==> src/rtl/text_console.sv <==
// text_console: character-stream front end for a COLS x ROWS text-mode VRAM.
// Accepts CPU bytes, keeps a cursor, writes glyph codes through the VRAM
// write port and handles CR/LF/BS/FF. Scrolling is done by rotating top_row,
// which the display stage adds (mod ROWS) to its row index.
//
// Ports:
//   clk, rst_n          clock, asynchronous active-low reset
//   in_valid, in_data   byte stream in; accepted when in_valid && in_ready
//   in_ready            high only while idle
//   v_ada, v_cea, v_din VRAM write port (address, enable, data)
//   top_row             physical VRAM row shown as screen row 0
//   cur_col, cur_row    cursor position (logical row)
//   busy                high in any state other than IDLE
module text_console #(
  parameter int unsigned COLS  = 60,
  parameter int unsigned ROWS  = 17,
  parameter logic [7:0]  BLANK = 8'h20
) (
  input  logic       clk,
  input  logic       rst_n,
  input  logic       in_valid,
  input  logic [7:0] in_data,
  output logic       in_ready,
  output logic [9:0] v_ada,
  output logic       v_cea,
  output logic [7:0] v_din,
  output logic [4:0] top_row,
  output logic [5:0] cur_col,
  output logic [4:0] cur_row,
  output logic       busy
);

  localparam int unsigned NCELLS    = COLS * ROWS;
  localparam logic [9:0]  LAST_CELL = 10'(NCELLS - 1);
  localparam logic [9:0]  COLS_W    = 10'(COLS);
  localparam logic [5:0]  LAST_COL  = 6'(COLS - 1);
  localparam logic [4:0]  LAST_ROW  = 5'(ROWS - 1);

  localparam logic [7:0] CH_CR = 8'h0D;
  localparam logic [7:0] CH_LF = 8'h0A;
  localparam logic [7:0] CH_BS = 8'h08;
  localparam logic [7:0] CH_FF = 8'h0C;

  typedef enum logic [1:0] {
    S_CLEAR  = 2'd0,
    S_IDLE   = 2'd1,
    S_WRITE  = 2'd2,
    S_SCROLL = 2'd3
  } state_t;

  state_t      state_q, state_d;
  logic [9:0]  cnt_q, cnt_d;
  logic        scroll_q, scroll_d;
  logic        in_ready_q, in_ready_d;
  logic        v_cea_q, v_cea_d;
  logic [9:0]  v_ada_q, v_ada_d;
  logic [7:0]  v_din_q, v_din_d;
  logic [4:0]  top_row_q, top_row_d;
  logic [5:0]  cur_col_q, cur_col_d;
  logic [4:0]  cur_row_q, cur_row_d;
  logic        busy_q, busy_d;

  // Physical address of a logical cell; the 6-bit sum cannot overflow.
  function automatic logic [9:0] cell_addr(input logic [4:0] top,
                                           input logic [4:0] row,
                                           input logic [5:0] col);
    logic [5:0] phys;
    phys = {1'b0, top} + {1'b0, row};
    if (phys >= 6'(ROWS)) phys = phys - 6'(ROWS);
    return 10'(phys) * COLS_W + 10'(col);
  endfunction

  // Next-state and registered-output logic.
  always_comb begin
    state_d    = state_q;
    cnt_d      = cnt_q;
    scroll_d   = scroll_q;
    in_ready_d = in_ready_q;
    v_cea_d    = 1'b0;
    v_ada_d    = v_ada_q;
    v_din_d    = v_din_q;
    top_row_d  = top_row_q;
    cur_col_d  = cur_col_q;
    cur_row_d  = cur_row_q;

    case (state_q)
      S_CLEAR: begin
        v_cea_d = 1'b1;
        v_ada_d = cnt_q;
        v_din_d = BLANK;
        if (cnt_q == LAST_CELL) begin
          state_d    = S_IDLE;
          in_ready_d = 1'b1;
          cnt_d      = '0;
          top_row_d  = '0;
          cur_col_d  = '0;
          cur_row_d  = '0;
        end else begin
          cnt_d = cnt_q + 10'd1;
        end
      end

      S_IDLE: begin
        if (in_valid && in_ready_q) begin
          case (in_data)
            CH_CR: cur_col_d = '0;
            CH_LF: begin
              cur_col_d = '0;
              if (cur_row_q != LAST_ROW) begin
                cur_row_d = cur_row_q + 5'd1;
              end else begin
                state_d    = S_SCROLL;
                cnt_d      = '0;
                in_ready_d = 1'b0;
              end
            end
            CH_BS: begin
              if (cur_col_q != '0) begin
                cur_col_d  = cur_col_q - 6'd1;
                v_cea_d    = 1'b1;
                v_ada_d    = cell_addr(top_row_q, cur_row_q, cur_col_q - 6'd1);
                v_din_d    = BLANK;
                scroll_d   = 1'b0;
                state_d    = S_WRITE;
                in_ready_d = 1'b0;
              end
            end
            CH_FF: begin
              state_d    = S_CLEAR;
              cnt_d      = '0;
              in_ready_d = 1'b0;
            end
            default: begin
              // Write at the pre-advance cursor, then advance.
              v_cea_d    = 1'b1;
              v_ada_d    = cell_addr(top_row_q, cur_row_q, cur_col_q);
              v_din_d    = in_data;
              state_d    = S_WRITE;
              in_ready_d = 1'b0;
              scroll_d   = 1'b0;
              if (cur_col_q == LAST_COL) begin
                cur_col_d = '0;
                if (cur_row_q != LAST_ROW) cur_row_d = cur_row_q + 5'd1;
                else scroll_d = 1'b1;
              end else begin
                cur_col_d = cur_col_q + 6'd1;
              end
            end
          endcase
        end
      end

      S_WRITE: begin
        if (scroll_q) begin
          state_d = S_SCROLL;
          cnt_d   = '0;
        end else begin
          state_d    = S_IDLE;
          in_ready_d = 1'b1;
        end
      end

      S_SCROLL: begin
        // cnt 0..COLS-1 blank the old top row, COLS rotates top_row,
        // COLS+1 hands back to IDLE.
        if (cnt_q < COLS_W) begin
          v_cea_d = 1'b1;
          v_ada_d = cell_addr(top_row_q, 5'd0, 6'(cnt_q));
          v_din_d = BLANK;
          cnt_d   = cnt_q + 10'd1;
        end else if (cnt_q == COLS_W) begin
          top_row_d = (top_row_q == LAST_ROW) ? 5'd0 : top_row_q + 5'd1;
          cnt_d     = cnt_q + 10'd1;
        end else begin
          state_d    = S_IDLE;
          in_ready_d = 1'b1;
          cnt_d      = '0;
        end
      end

      default: state_d = S_CLEAR;
    endcase

    busy_d = (state_d != S_IDLE);
  end

  // State and output registers.
  always_ff @(posedge clk or negedge rst_n) begin
    if (!rst_n) begin
      state_q    <= S_CLEAR;
      cnt_q      <= '0;
      scroll_q   <= 1'b0;
      in_ready_q <= 1'b0;
      v_cea_q    <= 1'b0;
      v_ada_q    <= '0;
      v_din_q    <= '0;
      top_row_q  <= '0;
      cur_col_q  <= '0;
      cur_row_q  <= '0;
      busy_q     <= 1'b1;
    end else begin
      state_q    <= state_d;
      cnt_q      <= cnt_d;
      scroll_q   <= scroll_d;
      in_ready_q <= in_ready_d;
      v_cea_q    <= v_cea_d;
      v_ada_q    <= v_ada_d;
      v_din_q    <= v_din_d;
      top_row_q  <= top_row_d;
      cur_col_q  <= cur_col_d;
      cur_row_q  <= cur_row_d;
      busy_q     <= busy_d;
    end
  end

  assign in_ready = in_ready_q;
  assign v_cea    = v_cea_q;
  assign v_ada    = v_ada_q;
  assign v_din    = v_din_q;
  assign top_row  = top_row_q;
  assign cur_col  = cur_col_q;
  assign cur_row  = cur_row_q;
  assign busy     = busy_q;

endmodule

==> config.mk <==
export PLATFORM = ihp-sg13g2
export DESIGN_NAME = text_console
export DESIGN_NICKNAME = d
export VERILOG_FILES = /design/src/rtl/text_console.sv
export SDC_FILE = /design/constraint.sdc
export NUM_CORES = 1
export LEC_CHECK = 0
export BUFFER_PORTS_ARGS = -buffer_cell sg13g2_buf_1
export CAP_MARGIN = 10
export CORE_MARGIN = 22
export CORE_UTILIZATION = 60
export CTS_CLUSTER_SIZE = 6
export DETAILED_ROUTE_END_ITERATION = 10
export PLACE_DENSITY_LB_ADDON = 0.1
export SLEW_MARGIN = 20
export SYNTH_ARGS = -nofsm -noshare
export SYNTH_HDL_FRONTEND = slang
export SYNTH_SLANG_ARGS = --single-unit
==> constraint.sdc <==
create_clock -name clk -period 3.3 [get_ports clk]
set_clock_uncertainty 0.2 [all_clocks]
set_input_delay 0.165 -clock clk [delete_from_list [all_inputs] [get_ports clk]]
set_output_delay 0.165 -clock clk [all_outputs]
set_load 0.01 [all_outputs]
==> results.json <==
{
  "n_antenna_cell": 0,
  "drv_slew": 0,
  "final-setup-viol-count": 0,
  "routed-via-count": 5687,
  "cp.required_ns": 3.21,
  "cp-start-kind": "register",
  "nets": 826,
  "reg2reg_from": "cur_row[2]",
  "grt_start_max_net_pins": 9,
  "fanout_violations": 0,
  "p_leak_nw": 351,
  "ys_ff_latch": 50,
  "drive_gt1_share_pct": 2.69,
  "grt_overflow_total": 0,
  "track_usage_pct": 9.96,
  "start_util_pct": 61.0,
  "min_from": "in_data[2]",
  "cp-end-kind": "register",
  "critPathKind": "register to register",
  "worstReg2RegEnd": "v_ada[9]",
  "drc": 0,
  "holdPathStages": 3,
  "syn2layout_area_growth_pct": 6.96,
  "clk_latency_ns": 0.24,
  "numPortBuffers": 47,
  "wl_metal3_um": 8730,
  "drtAntennaViolNets": 0,
  "worst-path-max-fanout": 8,
  "rr_worst_depth": 14,
  "cpMaxStageDelayCell": "a221oi_1",
  "synth_cells": 739,
  "core_sq_mm": 0.0147,
  "fin_cells": 819,
  "grt_pass1_vias": 5349,
  "dp_hpwl_um": 16400,
  "max_slew_margin_pct": 75.2,
  "cts_buffer_depth": 2,
  "rows": 32,
  "syn_area_sq_mm": 0.00899,
  "drt_iter0_drc": 422,
  "hold_class": "primary input to register",
  "die_x_um": 166,
  "routed_wirelength_um": 20700,
  "synth_seq_area_share_pct": 27.2,
  "avgSynthCellArea_sq_um": 12.2,
  "wl_metal4_um": 1490,
  "cts.sinks": 50,
  "hold_path_end": "v_din[2]",
  "tap_cells": 0,
  "cts_made_buffers": 9,
  "synth.distinct_cells": 35,
  "die_area_sq_mm": 0.0277,
  "crit_arrival_ns": 3.01,
  "holdWs_ns": 0.0251,
  "rsz0062_at_grt": "yes",
  "status": "completed",
  "slowest_delay_ns": 0.33,
  "root_buffer": "buf_4",
  "finalCriticalPeriod_ns": 3.09,
  "post_drt_wl_per_cell_um": 25.3,
  "p_per_area_mw_per_mm2": 244,
  "worstMarginPinSlew_ns": 0.621,
  "reg2reg_slack_ns": 0.21,
  "post-place-ws_ns": 0.142,
  "wl_metal2_um": 10500,
  "viasPerCell": 6.94,
  "clk_pin_slew_ns": 0.05,
  "cts_htree_levels": 3,
  "yosys_warnings": 1,
  "grt_pass1_wl_um": 33500,
  "synth-main-ff-cell": "dfrbpq_1",
  "synth_nets": 750,
  "first_pass_iters": 4,
  "ios": 48,
  "fmax_mhz": 323,
  "dp_cells": 786,
  "gp_congestion": 0.491,
  "worst_slack_ns": 0.207,
  "vdd.ir_drop.worst_uv": 3130,
  "hold_violations": 0,
  "antenna_found_initial": 0,
  "cts_tree": "done",
  "fp.dieH_um": 166,
  "cap_violations": 0,
  "cp_cell_sequence": "buf_1, a221oi_1, buf_1, nor2_2, o21ai_1, xor2_1, mux2_1, xor2_1, mux2_1, xor2_1, xnor2_1, nor2b_2, mux2_1, nand3b_1",
  "min_period_over_period_pct": 93.7
}
-- synth_stat cells (2+ instances only) --
cell	count	share of area [%]
o21ai_1	105	11
nor2_1	69	5.6
nand2_1	67	5.4
a21oi_1	58	5.9
buf_1	55	4.4
dfrbpq_1	50	27
inv_1	37	2.2
nand3_1	33	3.3
xnor2_1	27	4.4
nor3_1	25	2.5
a22oi_1	22	2.7
a221oi_1	21	3.4
nand2b_1	20	2.0
and2_1	19	1.9
nand4_1	16	1.9
nor4_1	16	1.9
a21o_1	15	2.1
nor2b_1	14	1.4
xor2_1	14	2.3
buf_2	10	1.0
or2_1	9	0.91
mux2_1	6	1.2
and3_1	5	0.71
or4_1	5	0.81
nand3b_1	4	0.57
a21oi_2	3	0.48
buf_4	3	0.48
and3_2	2	0.28
and4_1	2	0.32
mux4_1	2	0.85
-- repair_timing --
action,CTS,global route
gates resized for setup,0,3
hold buffers,8,0
hold endpoints to repair,8,0
endpoints found under the setup margin,0,4
setup buffers,0,10
-- final cells by class --
type                            instances  area, sq um
Sequential cell                        50         2450
Clock buffer                            9          131
Inverter                               37          201
Fill cell                             840         5130
Multi-Input combinational cell        582         5740
Clock inverter                          6         32.7
Timing Repair Buffer                  135         1060
-- registers in the layout, summed over array words and instances, names as in the netlist --
signal / cells
busy: 1
cnt_q: 10
cur_col: 6
cur_row: 5
in_ready: 1
scroll_q: 1
state_q: 2
top_row: 5
v_ada: 10
v_cea: 1
v_din: 8
-- power breakdown --
| group | internal [W] | switching, W | total (W) |
|---|---|---|---|
| Sequential | 0.00105 | 0.0000798 | 0.00113 |
| Clock | 0.000106 | 0.000146 | 0.000253 |
| Combinational | 0.000346 | 0.000618 | 0.000965 |
| Total | 0.00150 | 0.000844 | 0.00234 |
-- worst max-delay path: cells and delay by family (launching register included) --
| family | cells | cell delay [ns] |
|---|---|---|
| AOI/OAI and AO/OA | 2 | 0.50 |
| and+or+nand+nor | 3 | 0.37 |
| DFF | 1 | 0.22 |
| muxes | 3 | 0.66 |
| buffers and inverters | 2 | 0.37 |
| xor gates and xnor gates | 4 | 0.65 |
-- placed cells by master (no fill, tap or decap), drive strengths merged --
master | netlist | final
a21o | 15 | 15
a21oi | 61 | 61
a221oi | 21 | 21
a22oi | 22 | 22
and2 | 19 | 19
and3 | 7 | 7
and4 | 2 | 2
buf | 70 | 136
dfrbpq | 50 | 50
dlygate4sd3 | 0 | 8
inv | 37 | 43
mux2 | 6 | 6
mux4 | 2 | 2
nand2 | 68 | 68
nand2b | 20 | 20
nand3 | 33 | 33
nand3b | 4 | 4
nand4 | 16 | 16
nor2 | 69 | 69
nor2b | 15 | 15
nor3 | 25 | 25
nor4 | 16 | 16
o21ai | 105 | 105
or2 | 9 | 9
or3 | 1 | 1
or4 | 5 | 5
xnor2 | 27 | 27
xor2 | 14 | 14
-- routing by layer --
layer	track usage [%]	up-vias	part of all wire (%)
Metal4	0.0487	2	7.2
Metal1	-	2791	-
Metal5	0	-	0.029
Metal2	26.9	2614	51
Metal3	14.4	280	42
-- cells by family after synthesis --
logic type      after synthesis  synth area share [%]
flops                        50                  27.2
simple gates                309                  30.0
xor+xnor                     41                  6.62
mux                           8                  2.06
buf+inv                     107                  8.94
compound gates              224                  25.1
-- how the worst max path moves through the flow --
stage	start	slack, ns	endpoint
2_1_floorplan	cur_row[2]	0.62	v_ada[9]
6_report	cur_row[2]	0.21	v_ada[9]
4_1_cts	cur_row[2]	0.14	v_ada[9]
5_1_grt	cur_row[0]	-0.02	v_ada[8]
3_3_place_gp	cur_row[0]	0.29	v_ada[9]
3_5_place_dp	cur_row[2]	0.14	v_ada[9]
-- stage by stage --
| step | total power (W) | util, % | instance area [sq um] | setup TNS (ns) |
|---|---|---|---|---|
| after global routing | 0.00249 | 65.2 | 9620 | -0.0225 |
| after global placement | 0.00205 | 62.6 | 9240 | 0 |
| after CTS | 0.00234 | 64.6 | 9530 | 0 |
| final | 0.00234 | 65.2 | 9620 | 0 |
| after floorplan | 0.00178 | - | 8990 | 0 |
| after detailed placement | 0.00209 | 62.6 | 9240 | 0 |
(Power assumes the default switching activity.)
